--- config.mk ---
export PLATFORM = asap7
export DESIGN_NAME = rou_axil_loader
export DESIGN_NICKNAME = d
export VERILOG_FILES = /design/src/rtl/rou_axil_loader.sv
export SDC_FILE = /design/constraint.sdc
export NUM_CORES = 1
export LEC_CHECK = 0
export CAP_MARGIN = 15
export CORE_MARGIN = 1
export CORE_UTILIZATION = 27
export CORNER = WC
export CTS_CLUSTER_SIZE = 14
export DETAILED_ROUTE_END_ITERATION = 10
export DONT_BUFFER_PORTS = 1
export HOLD_SLACK_MARGIN = 8.0
export SLEW_MARGIN = 10
export SYNTH_ARGS = -nofsm -noshare
export SYNTH_HDL_FRONTEND = slang
export SYNTH_SLANG_ARGS = --single-unit
--- constraint.sdc ---
# times in ps, capacitances in fF
create_clock -name clk -period 760 [get_ports clk]
set_clock_uncertainty 5 [all_clocks]
set_input_delay 38 -clock clk [delete_from_list [all_inputs] [get_ports clk]]
set_output_delay 38 -clock clk [all_outputs]
set_load 2 [all_outputs]
--- src/rtl/rou_axil_loader.sv ---
// AXI-Lite write slave that loads the per-stage root-of-unity tables.
// Each host write is decoded into {stage, entry, half-column} and emitted as a
// one-cycle strobe that every per-stage ROU buffer sees; buffers qualify it
// with rou_stage. Reads return a count of accepted (legal) table writes.
module rou_axil_loader #(
    parameter int STAGE_NUM    = 12,
    parameter int STAGE_W      = 4,
    parameter int ENTRY_ADDR_W = 11,
    parameter int WE_W         = 16,
    parameter int DATA_W       = 32
) (
    input  logic                    clk,
    input  logic                    rstn,
    // write address
    input  logic [31:0]             s_awaddr,
    input  logic                    s_awvalid,
    output logic                    s_awready,
    // write data
    input  logic [DATA_W-1:0]       s_wdata,
    input  logic [3:0]              s_wstrb,
    input  logic                    s_wvalid,
    output logic                    s_wready,
    // write response
    output logic [1:0]              s_bresp,
    output logic                    s_bvalid,
    input  logic                    s_bready,
    // read address
    input  logic [31:0]             s_araddr,
    input  logic                    s_arvalid,
    output logic                    s_arready,
    // read data
    output logic [DATA_W-1:0]       s_rdata,
    output logic [1:0]              s_rresp,
    output logic                    s_rvalid,
    input  logic                    s_rready,
    // ROU buffer write strobe
    output logic [STAGE_W-1:0]      rou_stage,
    output logic [ENTRY_ADDR_W-1:0] rou_addr,
    output logic [WE_W-1:0]         rou_we,
    output logic [DATA_W-1:0]       rou_din
);

    localparam int HALF_W    = $clog2(WE_W);
    localparam int ENTRY_LSB = 2 + HALF_W;
    localparam int STAGE_LSB = ENTRY_LSB + ENTRY_ADDR_W;
    localparam int ADDR_USED = STAGE_LSB + STAGE_W;
    localparam logic [STAGE_W:0] STAGE_LIM = STAGE_NUM[STAGE_W:0];
    localparam logic [1:0] RESP_OKAY   = 2'b00;
    localparam logic [1:0] RESP_SLVERR = 2'b10;

    typedef enum logic [1:0] {IDLE, WRITE, RESP} state_t;

    state_t                  state_q, state_d;
    logic                    en_q;        // holds all readies low until the first cycle out of reset
    logic                    aw_got_q, w_got_q;
    logic                    b_done_q;    // B already handshaken in the WRITE cycle
    logic [1:0]              off_q;
    logic [HALF_W-1:0]       half_q;
    logic [ENTRY_ADDR_W-1:0] entry_q;
    logic [STAGE_W-1:0]      stage_q;
    logic [DATA_W-1:0]       wdata_q;
    logic [3:0]              wstrb_q;
    logic [31:0]             wr_cnt;
    logic                    rvalid_q;
    logic [DATA_W-1:0]       rdata_q;

    logic aw_open, w_open, aw_hs, w_hs, ar_hs;
    logic legal, cnt_inc;
    logic [WE_W-1:0] we_onehot;

    // Upper address bits and the read address carry no information.
    logic unused_bits;
    assign unused_bits = (^s_araddr) ^ (^s_awaddr[31:ADDR_USED]);

    assign aw_open = en_q && (state_q == IDLE) && !aw_got_q;
    assign w_open  = en_q && (state_q == IDLE) && !w_got_q;
    assign aw_hs   = s_awvalid && aw_open;
    assign w_hs    = s_wvalid && w_open;
    assign ar_hs   = s_arvalid && s_arready;

    assign s_awready = aw_open;
    assign s_wready  = w_open;
    assign s_arready = en_q && !rvalid_q;
    assign s_rvalid  = rvalid_q;
    assign s_rdata   = rdata_q;
    assign s_rresp   = RESP_OKAY;

    assign legal     = ({1'b0, stage_q} < STAGE_LIM) && (wstrb_q == 4'hF) && (off_q == 2'b00);
    assign we_onehot = WE_W'(1) << half_q;

    // Strobe payload comes straight from the latched request; it only matters while rou_we is set.
    assign rou_stage = stage_q;
    assign rou_addr  = entry_q;
    assign rou_din   = wdata_q;

    // Write FSM state register and the ready-enable flag.
    always_ff @(posedge clk or negedge rstn) begin
        if (!rstn) begin
            state_q  <= IDLE;
            en_q     <= 1'b0;
            b_done_q <= 1'b0;
        end else begin
            state_q  <= state_d;
            en_q     <= 1'b1;
            b_done_q <= (state_q == WRITE) && s_bready;
        end
    end

    // Next state plus the WRITE-cycle strobe and B channel.
    always_comb begin
        state_d  = state_q;
        rou_we   = '0;
        s_bvalid = 1'b0;
        s_bresp  = RESP_OKAY;
        cnt_inc  = 1'b0;
        case (state_q)
            IDLE: begin
                if ((aw_got_q || aw_hs) && (w_got_q || w_hs))
                    state_d = WRITE;
            end
            WRITE: begin
                s_bvalid = 1'b1;
                s_bresp  = legal ? RESP_OKAY : RESP_SLVERR;
                cnt_inc  = legal;
                if (legal)
                    rou_we = we_onehot;
                state_d = RESP;
            end
            RESP: begin
                // A response taken during WRITE must not be offered twice.
                s_bvalid = !b_done_q;
                s_bresp  = (legal && !b_done_q) ? RESP_OKAY :
                           (b_done_q ? RESP_OKAY : RESP_SLVERR);
                if (b_done_q || s_bready)
                    state_d = IDLE;
            end
            default: state_d = IDLE;
        endcase
    end

    // Latch AW and W independently; both flags drop as the write is issued.
    always_ff @(posedge clk or negedge rstn) begin
        if (!rstn) begin
            aw_got_q <= 1'b0;
            w_got_q  <= 1'b0;
            off_q    <= '0;
            half_q   <= '0;
            entry_q  <= '0;
            stage_q  <= '0;
            wdata_q  <= '0;
            wstrb_q  <= '0;
        end else begin
            if (aw_hs) begin
                aw_got_q <= 1'b1;
                off_q    <= s_awaddr[1:0];
                half_q   <= s_awaddr[2 +: HALF_W];
                entry_q  <= s_awaddr[ENTRY_LSB +: ENTRY_ADDR_W];
                stage_q  <= s_awaddr[STAGE_LSB +: STAGE_W];
            end else if (state_q == WRITE) begin
                aw_got_q <= 1'b0;
            end
            if (w_hs) begin
                w_got_q <= 1'b1;
                wdata_q <= s_wdata;
                wstrb_q <= s_wstrb;
            end else if (state_q == WRITE) begin
                w_got_q <= 1'b0;
            end
        end
    end

    // Count legal table writes; wraps naturally at 2**32.
    always_ff @(posedge clk or negedge rstn) begin
        if (!rstn)
            wr_cnt <= '0;
        else if (cnt_inc)
            wr_cnt <= wr_cnt + 32'd1;
    end

    // Read channel: snapshot the pre-increment counter on AR and hold until R is taken.
    always_ff @(posedge clk or negedge rstn) begin
        if (!rstn) begin
            rvalid_q <= 1'b0;
            rdata_q  <= '0;
        end else if (ar_hs) begin
            rvalid_q <= 1'b1;
            rdata_q  <= DATA_W'(wr_cnt);
        end else if (rvalid_q && s_rready) begin
            rvalid_q <= 1'b0;
        end
    end

endmodule
### Word-level counts from Yosys, hierarchy flattened

Cells that the tools add are included.

| cells by class | value |
|---|---|
| reductions and logical operators | 26 |
| equality and inequality tests | 5 |
| multiplexer cells | 16 |
| bitwise gates (word level) | 0 |
| $lt $le $gt $ge | 1 |
| add/sub/neg operators | 1 |
| div/mod/pow operators | 0 |
| $mul | 0 |
| shift-type cells | 1 |

Operators with widths:

| operator | number |
|---|---|
| adder 32 x 1 -> 32 bit (second input constant) | 1 |
| 2-to-1 mux 16 bit | 2 |
| left shift 1 x 4 -> 16 bit (first input constant) | 1 |
| logical AND 1 bit | 13 |
| 2-to-1 mux 2 bit | 5 |
| 2-to-1 mux 1 bit | 6 |
| case mux 2 bit (3 select lines) | 1 |
| nonzero test 2 bit | 3 |
| == test 4 bit (second input constant) | 1 |
| zero test 1 bit | 4 |
| zero test 2 bit | 2 |
| < comparator 4 bit (second input constant) | 1 |
| case mux 2 bit (2 select lines) | 1 |
| logical OR 1 bit | 3 |
| == test 2 x 1 -> 1 bit (second input constant) | 1 |
| == test 2 bit (second input constant) | 1 |
| inequality test 2 x 1 -> 1 bit (second input constant) | 1 |
| inequality test 2 bit (second input constant) | 1 |
| case mux 1 bit (2 select lines) | 1 |
| AND reduction 2 bit | 1 |

| word-level totals | value |
|---|---|
| memories kept | 0 |
| register bits after elaboration | 128 |
| memory bits (writable) | 0 |
| output and inout port bits | 104 |
| latch bits | 0 |
| bits in read-only memories | 0 |
| logic and storage cells | 64 |

### Longest topological paths before layout

Gate-level depths: netlist of the first run.

| logic depth | value |
|---|---|
| depth after elaboration | 8 |
| gate-level depth with buffers | 7 |
| gate-level depth less buffers | 5 |

### Worst setup path before layout of the first run

No wires, ideal clock.

| path | value |
|---|---|
| path type | register to register |
| from | reg wr_cnt[0] |
| to | reg wr_cnt[22] |
| setup time | 34.3 ps |
| clock period less this slack | 517.2 ps |
| data arrival time | 477.9 ps |
| slack | 242.8 ps |
| stages on the path, launching flop included | 7 |
| required time | 720.7 ps |
| buffers on the path | 1 |
| path through | DFFASRHQNx1 -> OR3x1 -> OR5x1 -> BUFx6f -> OR3x1 -> OR5x1 -> XOR2x2 |

| between the ends | value |
|---|---|
| word-level cells in the longest chain between the ends | 1 |

Ends and longest elaborated chain:

| what | RTL line | source |
|---|---|---|
| start, declared | 63 | `logic [31:0] wr_cnt;` |
| start signal, assigned | 177 | `wr_cnt <= wr_cnt + 32'd1;` |
| adder 32 x 1 -> 32 bit | 177 |  |

Every way passes these cells.
A chain may end at the register's enable or synchronous reset.

### Worst setup path after layout of the first run

| path | value |
|---|---|
| from | reg state_q[0] |
| to | out rou_we[1] |

| between the ends | value |
|---|---|
| word-level cells in the longest chain between the ends | 2 |

Ends and longest elaborated chain:

| what | RTL line | source |
|---|---|---|
| start, declared | 53 | `state_t state_q, state_d;` |
| start signal, assigned | 103 | `state_q <= state_d;` |
| == test 2 x 1 -> 1 bit | 116 | `case (state_q)` |
| 2-to-1 mux 16 bit | 116 |  |
| end, declared | 39 | `output logic [WE_W-1:0] rou_we,` |

Every way passes these cells.

==> impl_results.md, run 1 <==
* Outcome: completed
* M3 routed WL at 1040 um
* Synth Cell Area at 87.7 um^2
* Pwr/cell area at 4870 mW/mm^2
* Crit path time final at 588 ps
* DRT Pass-1 Iters at 4
* DR vias/cell at 6.24
* Total GRT Usage at 6.08%
* Num ports at 211
* Vias post-DR at 6852
* Critical Path RT at 717 ps
* Cell row count at 66
* Slew @ Worst Pin at 257 ps
* Largest net degree at the start of global routing at 129
* RSZ-0062 raised after global routing: false
* Worst path slowest cell: DFFASRHQNx1
* Hold Crit Start: s_wstrb[0]
* Period utilisation layout at 77.4%
* IO buf count at 0
* Number of synthesis warnings at 1
* First-pass GRT wire length at 3100 um
* Final hold vios at 0
* Worst EP arrival at 545 ps
* Final setup TNS at 0 ps
* Worst r2r dst: wr_cnt[25]
* Critical path class: reg -> out
* Wire per inst at 1.95 um
* Setup crit start kind: flop
* Ys async rst share at 100%
* Worst R2R Start: wr_cnt[0]
* DRC at 0
* Drt total wl at 2140 um
* Fin. max-slew vios at 0
* Area delta synth->final at 36.6%
* Worst hold stages at 5
* Routed wl M4 at 278 um
* Final Setup Violations at 0
* Vias in the first global route at 6023
* Final #Nets at 1061
* Reg2Reg Depth at 5
* CP max FO at 19
* Syn Inst Count at 586
* R2r setup slk at 207 ps
* Worst Path Buf+Inv at 1
* Wire length on M2 at 738 um
* Full die area at 401 um^2
* Flops & latches, synth at 128
* Crit path max-delay family: simple AND/OR/NAND/NOR gates
* Antenna Diode Count at 0
* Iter 0 DRT Violations at 147
* Worst slew margin at 19.7%
* Detailed Place HPWL at 1280 um
* CTS Buf Count at 17
* Hold crit path type: in -> reg
* Post-synth top flop: DFFASRHQNx1
* Die Width at 20.0 um
* Worst Hold Endpoint: wstrb_q[0]
* CTS Sinks at 128
* Worst-skew pair later-pin latency at 124 ps
* CTS root buffer: BUFx4
* H-tree levels at 4
* Max-cap viol count at 0
* Mean Syn Cell Area at 0.150 um^2
* Worst-path clk slew at 23 ps
* CTS max path bufs at 2
* Fraction of layout cells with a size suffix above 1 at 37.9%
* Starting density of the core at 27.4%
* Routed Antenna Nets at 0
* Sequential fraction of the synthesis area at 55.4%
* CP Cell Sequence: INVx1 > AND2x2 > AND3x1 > AND5x1
* Worst setup margin at 172 ps
* Worst VDD drop at 1300 uV
* Max frequency at 1700 MHz
* Worst path max stage delay at 124 ps
* RD Place Congestion at 0.541
* Pleak at 1190 nW
* Die Span Y at 20.0 um
* Type of destination of the critical path: primary output
* Pre-CTS setup slack at 215 ps
* TritonCTS clock tree: built
* Core Box Area at 320 um^2
* Yosys cell types at 26
* Grt total ovfl at 0
[state kept, by name, summed over array words and instances, names as in the netlist]
name and cells:
rou_din 32, s_rvalid 1, rou_stage 4, wr_cnt 32
b_done_q 1, en_q 1, off_q 2, half_q 4
wstrb_q 4, rou_addr 11, aw_got_q 1, s_rdata 32
state_q 2, w_got_q 1
[cell type report]
class                   count  area (um^2)
fillers                  1412          201
flip-flops and latches    128         48.5
multi-input cells         319         31.9
repair buffers            257         19.8
tie cells                 132         5.77
inverters                  99         4.33
well taps                 132         3.85
clock buffers              19         3.78
clock inverters            12         1.82
[routing by layer]
| metal | GRT usage (%) | part of all wire [%] | vias up |
|---|---|---|---|
| M1 | - | - | 2528 |
| M2 | 12.5 | 34 | 3680 |
| M3 | 12.0 | 49 | 530 |
| M4 | 3.45 | 13 | 114 |
| M5 | 1.96 | 3.9 | 0 |
| M6 | 0 | 0 | 0 |
| M7 | 0 | 0 | - |
[kinds of logic after synthesis]
logic type | Yosys count | share of synthesized area, %
AO/OA/AOI/OAI | 101 | 11.0
XOR/XNOR | 28 | 5.12
buffers and inverters | 137 | 8.20
flip-flops | 128 | 55.4
other | 2 | 0.0998
AND/OR/NAND/NOR | 190 | 20.2
[worst register-to-register path, delay by kind of cell (launching register included)]
| family | cells | stage delay [ps] |
|---|---|---|
| DFF | 1 | 125 |
| buffers and inverters | 1 | 75 |
| xor gates and xnor gates | 1 | 54 |
| and+or+nand+nor | 3 | 261 |
[placed cells by master, fill, tap and decap left out]
cell type	count
DFFASRHQNx1	128
OR2x2	6
INVx6	1
OR3x1	18
CKINVDCx5p33	3
BUFx5	1
BUFx24	2
AND4x1	16
NAND2x1	36
AND2x2	7
OR5x1	13
XNOR2x2	11
OR4x1	12
OAI21x1	2
AOI221x1	1
TIELOx1	3
INVx3	1
AND5x1	3
TIEHIx1	129
BUFx4f	1
OA21x2	36
INVx1	99
AO21x1	58
BUFx6f	1
NOR3x1	3
BUFx4	1
BUFx2	249
NOR2x1	10
INVx5	4
BUFx3	1
XOR2x2	17
INVx4	3
OA211x2	1
AND3x1	66
BUFx8	2
AOI21x1	3
BUFx10	18
[worst max-delay path by stage]
stage,endpoint,cells after the start,from
2_1_floorplan,wr_cnt[22],6,wr_cnt[0]
3_3_place_gp,wr_cnt[25],5,wr_cnt[0]
3_5_place_dp,wr_cnt[25],5,wr_cnt[0]
5_1_grt,rou_we[8],4,state_q[0]
6_report,rou_we[1],4,state_q[0]
4_1_cts,rou_we[0],4,state_q[0]
[power breakdown]
group	internal (W)	switching [W]	total, W
registers	0.000190	0.0000226	0.000213
clock network	0.0000887	0.0000720	0.000161
logic	0.0000989	0.000110	0.000209
[synthesized netlist by cell type, types with 6 or more instances]
| master | n | area (um^2) |
|---|---|---|
| XNOR2x2 | 11 | 1.76 |
| AND4x1 | 16 | 1.63 |
| OR5x1 | 13 | 1.52 |
| BUFx2 | 36 | 2.62 |
| AND3x1 | 66 | 5.77 |
| AO21x1 | 58 | 5.07 |
| OA21x2 | 36 | 3.67 |
| DFFASRHQNx1 | 128 | 48.5 |
| NOR2x1 | 10 | 0.875 |
| NAND2x1 | 36 | 3.15 |
| OR3x1 | 18 | 1.57 |
| AND2x2 | 7 | 0.612 |
| INVx1 | 99 | 4.33 |
| OR4x1 | 12 | 1.22 |
| OR2x2 | 6 | 0.525 |
| XOR2x2 | 17 | 2.73 |
[repair_timing]
| item | 4_1_cts | 5_1_grt |
|---|---|---|
| hold buffers | 172 | 76 |
| setup buffers | 0 | 0 |
| endpoints found under the hold margin | 190 | 88 |
[stage by stage]
step	util [%]	hold slack (ps)	std cells	area (um^2)	total power, W
5_1_grt	37.4	7.93	1098	120	0.000607
6_report	37.4	13.6	1098	120	0.000583
3_5_place_dp	29.6	8.24	815	94.8	0.000359
3_3_place_gp	29.6	8.10	815	94.8	0.000357
2_1_floorplan	-	4.75	716	93.3	0.000344
4_1_cts	35.3	-72.5	1018	113	0.000572
Note: power is estimated with default switching activity, not from simulation.
==> run 2: changes to the inputs <==
- ABC_AREA: not set -> 1
- clock period: 760 -> 480 ps (I/O delays scaled with it)
==> impl_results.md, run 2 <==
* CTS Sinks at 128 (unchanged)
* Syn Inst Count at 662 (was 586)
* Final Setup Violations at 0 (unchanged)
* RD Place Congestion at 0.554 (was 0.541)
* CP max FO at 19 (unchanged)
* Core Box Area at 348 um^2 (was 320 um^2)
* Period utilisation layout at 97.5%
* Routed Antenna Nets at 0 (unchanged)
* Total GRT Usage at 6.26% (was 6.08%)
* Critical Path RT at 451 ps (was 717 ps)
* Worst VDD drop at 2280 uV (was 1300 uV)
* Cell-internal power at 0.000596 W (was 0.000378 W)
* Crit path from: wstrb_q[1] (was state_q[0])
* Yosys cell types at 31 (was 26)
* Max-cap viol count at 0 (unchanged)
* Worst slew margin at 39.0% (was 19.7%)
* Top-area cell type share of the netlist area at 51.2% (was 55.4%)
* Pleak at 1310 nW (was 1190 nW)
* Critical path class: reg -> out (unchanged)
* Die Width at 20.7 um (was 20.0 um)
* Starting density of the core at 27.2% (was 27.4%)
* First-pass GRT wire length at 3390 um (was 3100 um)
* Pwr/cell area at 7020 mW/mm^2 (was 4870 mW/mm^2)
* H-tree levels at 4 (unchanged)
* Max frequency at 2140 MHz
* Sequential fraction of the synthesis area at 51.2% (was 55.4%)
* Fin. max-slew vios at 0 (unchanged)
* Final Cell Area at 128 um^2 (was 120 um^2)
* Grt total ovfl at 0 (unchanged)
* Antenna Diode Count at 0 (unchanged)
* Final hold vios at 0 (unchanged)
* Number of synthesis warnings at 1 (unchanged)
* Worst EP arrival at 439 ps (was 545 ps)
* Fillers at 1522 (was 1412)
* Commonest non-fill, non-tap cell in the layout: BUFx2 (unchanged)
* Vias post-DR at 7245 (was 6852)
* Fraction of layout cells with a size suffix above 1 at 34.8% (was 37.9%)
* Hold crit path type: in -> async (was in -> reg)
* Slew @ Worst Pin at 195 ps (was 257 ps)
* Wire per inst at 1.94 um (was 1.95 um)
* Cell row count at 69 (was 66)
* CTS Buf Count at 17 (unchanged)
* Worst-path clk slew at 22 ps (was 23 ps)
* Sequential power share at 34.1% (was 36.5%)
* TritonCTS clock tree: built (unchanged)
* DRC at 0 (unchanged)
* Top cells by area, synth: DFFASRHQNx1 (51%), AO21x1 (8.1%), NOR2x1 (6.9%), INVx1 (6.0%), AND3x1 (5.5%) (was DFFASRHQNx1 (55%), AND3x1 (6.6%), AO21x1 (5.8%), INVx1 (4.9%), OA21x2 (4.2%))
* Crit path time final at 468 ps
* Worst setup margin at 12.1 ps (was 172 ps)
* Combinational power share at 36.8% (was 35.9%)
* Final #Nets at 1161 (was 1061)
* Setup crit start kind: flop (unchanged)
* DR vias/cell at 6.03 (was 6.24)
* Ys async rst share at 100% (unchanged)
* Synth cell count leaders: INVx1 (131), DFFASRHQNx1 (128), AO21x1 (88) (was DFFASRHQNx1 (128), INVx1 (99), AND3x1 (66))
* CTS root buffer: BUFx4 (unchanged)
* Area delta synth->final at 35.1% (was 36.6%)
* Outcome: completed (unchanged)
* Full die area at 430 um^2 (was 401 um^2)
* Detailed Place HPWL at 1470 um (was 1280 um)
* Leading area contributor after synthesis: DFFASRHQNx1 (unchanged)
* Mean Syn Cell Area at 0.143 um^2 (was 0.150 um^2)
* Worst R2R Start: state_q[1] (was wr_cnt[0])
* Worst-skew pair later-pin latency at 124 ps (about the same)
* Drt total wl at 2330 um (was 2140 um)
* Flops & latches, synth at 128 (unchanged)
* Post-DP Area at 103 um^2 (was 94.8 um^2)
* DRT Pass-1 Iters at 4 (unchanged)
* Clk pwr share at 29.1% (was 27.6%)
* Synth Cell Area at 94.8 um^2 (was 87.7 um^2)
* Largest net degree at the start of global routing at 129 (unchanged)
* Num ports at 211 (unchanged)
* Type of destination of the critical path: primary output (unchanged)
* Post-synth top flop: DFFASRHQNx1 (unchanged)
* RSZ-0062 raised after global routing: true (was false)
* Post-Place Cells at 909 (was 815)
* Iter 0 DRT Violations at 96 (was 147)
* Vias in the first global route at 6573 (was 6023)
* IO buf count at 0 (unchanged)
* Sw Share at 33.6% (was 35.0%)
* Post-Layout Cell Count at 1202 (was 1098)
* Leading cell type by number of instances after synthesis: INVx1 (was DFFASRHQNx1)
* Die Span Y at 20.7 um (was 20.0 um)
* Pre-CTS setup slack at 55.0 ps (was 215 ps)
* Most frequent cells in the layout: BUFx2 (264), INVx1 (130), TIEHIx1 (129), DFFASRHQNx1 (128), AO21x1 (87) (was BUFx2 (249), TIEHIx1 (129), DFFASRHQNx1 (128), INVx1 (99), AND3x1 (66))
* CTS max path bufs at 2 (unchanged)
* P_sw at 0.000303 W (was 0.000204 W)
[run 2: changes by cell type after synthesis, moves of 9 or more]
cell,before,now
BUFx2,36,17
NOR2x1,10,75
AO21x1,58,88
XNOR2x2,11,0
AND4x1,16,5
OA21x2,36,14
AND5x1,3,16
BUFx3,1,10
NAND3x1,0,10
INVx1,99,131
OR5x1,13,0
OR4x1,12,1
OR3x1,18,1
[run 2: per-stage QoR]
stage	utilization [%]	hold slack [ps]	TNS, ps	power (W)
global placement	29.5	-4.92	0	0.000522
CTS	35.2	-54.4	0	0.000881
global route	36.8	12.2	-86.7	0.000933
floorplan	-	-9.25	0	0.000505
detailed placement	29.5	-5.33	0	0.000524
finish	36.8	21.0	0	0.000900
[run 2: power groups by stage]
stage	Combinational (W)	Sequential, W	Clock [W]
after floorplan	0.000200	0.000305	0
after global placement	0.000214	0.000308	0
after detailed placement	0.000215	0.000310	0
after CTS	0.000308	0.000306	0.000267
after global routing	0.000348	0.000309	0.000276
final	0.000331	0.000307	0.000262
[run 2: critical path: stages (launching register included)]
cell and delay (ps):
DFFASRHQNx1 108, NOR2x2 23, OAI21x1 33, NOR3x2 27, BUFx6f 40, AND5x1 80
[run 2: path summary, 6_finish.rpt]
kind	endpoint	slack (ps)	cells after the start
max reg2reg	rou_din[4]	18	7
min reg2reg	wr_cnt[4]	92	1
min	s_rdata[24]	21	6
max in group asynchronous	rou_din[2]	255	8
max	rou_we[14]	12	5
min in group clk	rou_addr[1]	22	6
[run 2: kinds of logic (layout without fill, tap and decap cells)]
group                     after synthesis  count (layout)  share of synthesized area [%]
buffers and inverters                 164             436                           8.95
xor gates and xnor gates               22              22                           3.74
other                                   2             132                         0.0922
and+or+nand+nor                       232             232                           25.0
AOI/OAI and AO/OA                     114             114                           11.1
DFF                                   128             128                           51.2
[run 2: per-layer routing]
metal	vias to the layer above	global-route usage [%]	routed length, um
M1	2731	-	-
M2	3888	13.1	815
M3	503	12.1	1140
M4	123	3.71	294
M5	0	1.93	82
M6	0	0	0
M7	-	0	0
[run 2: final cells by class]
class	count	area, um^2	share of cell area [%]
tie	132	5.77	4.51
inverter	134	5.95	4.64
sequential	128	48.5	37.9
timing repair buffer	273	21.0	16.4
clock buffer	26	4.93	3.85
clock inverter	3	0.219	0.171
tap	138	4.02	3.14
multi-input combinational	368	37.8	29.5
[run 2: timing repair]
item | 4_1_cts | 5_1_grt
setup buffers | 4 | 3
hold buffers | 190 | 65
pin swaps | 1 | 1
endpoints found under the setup margin | 17 | 29
endpoints found under the hold margin | 223 | 92
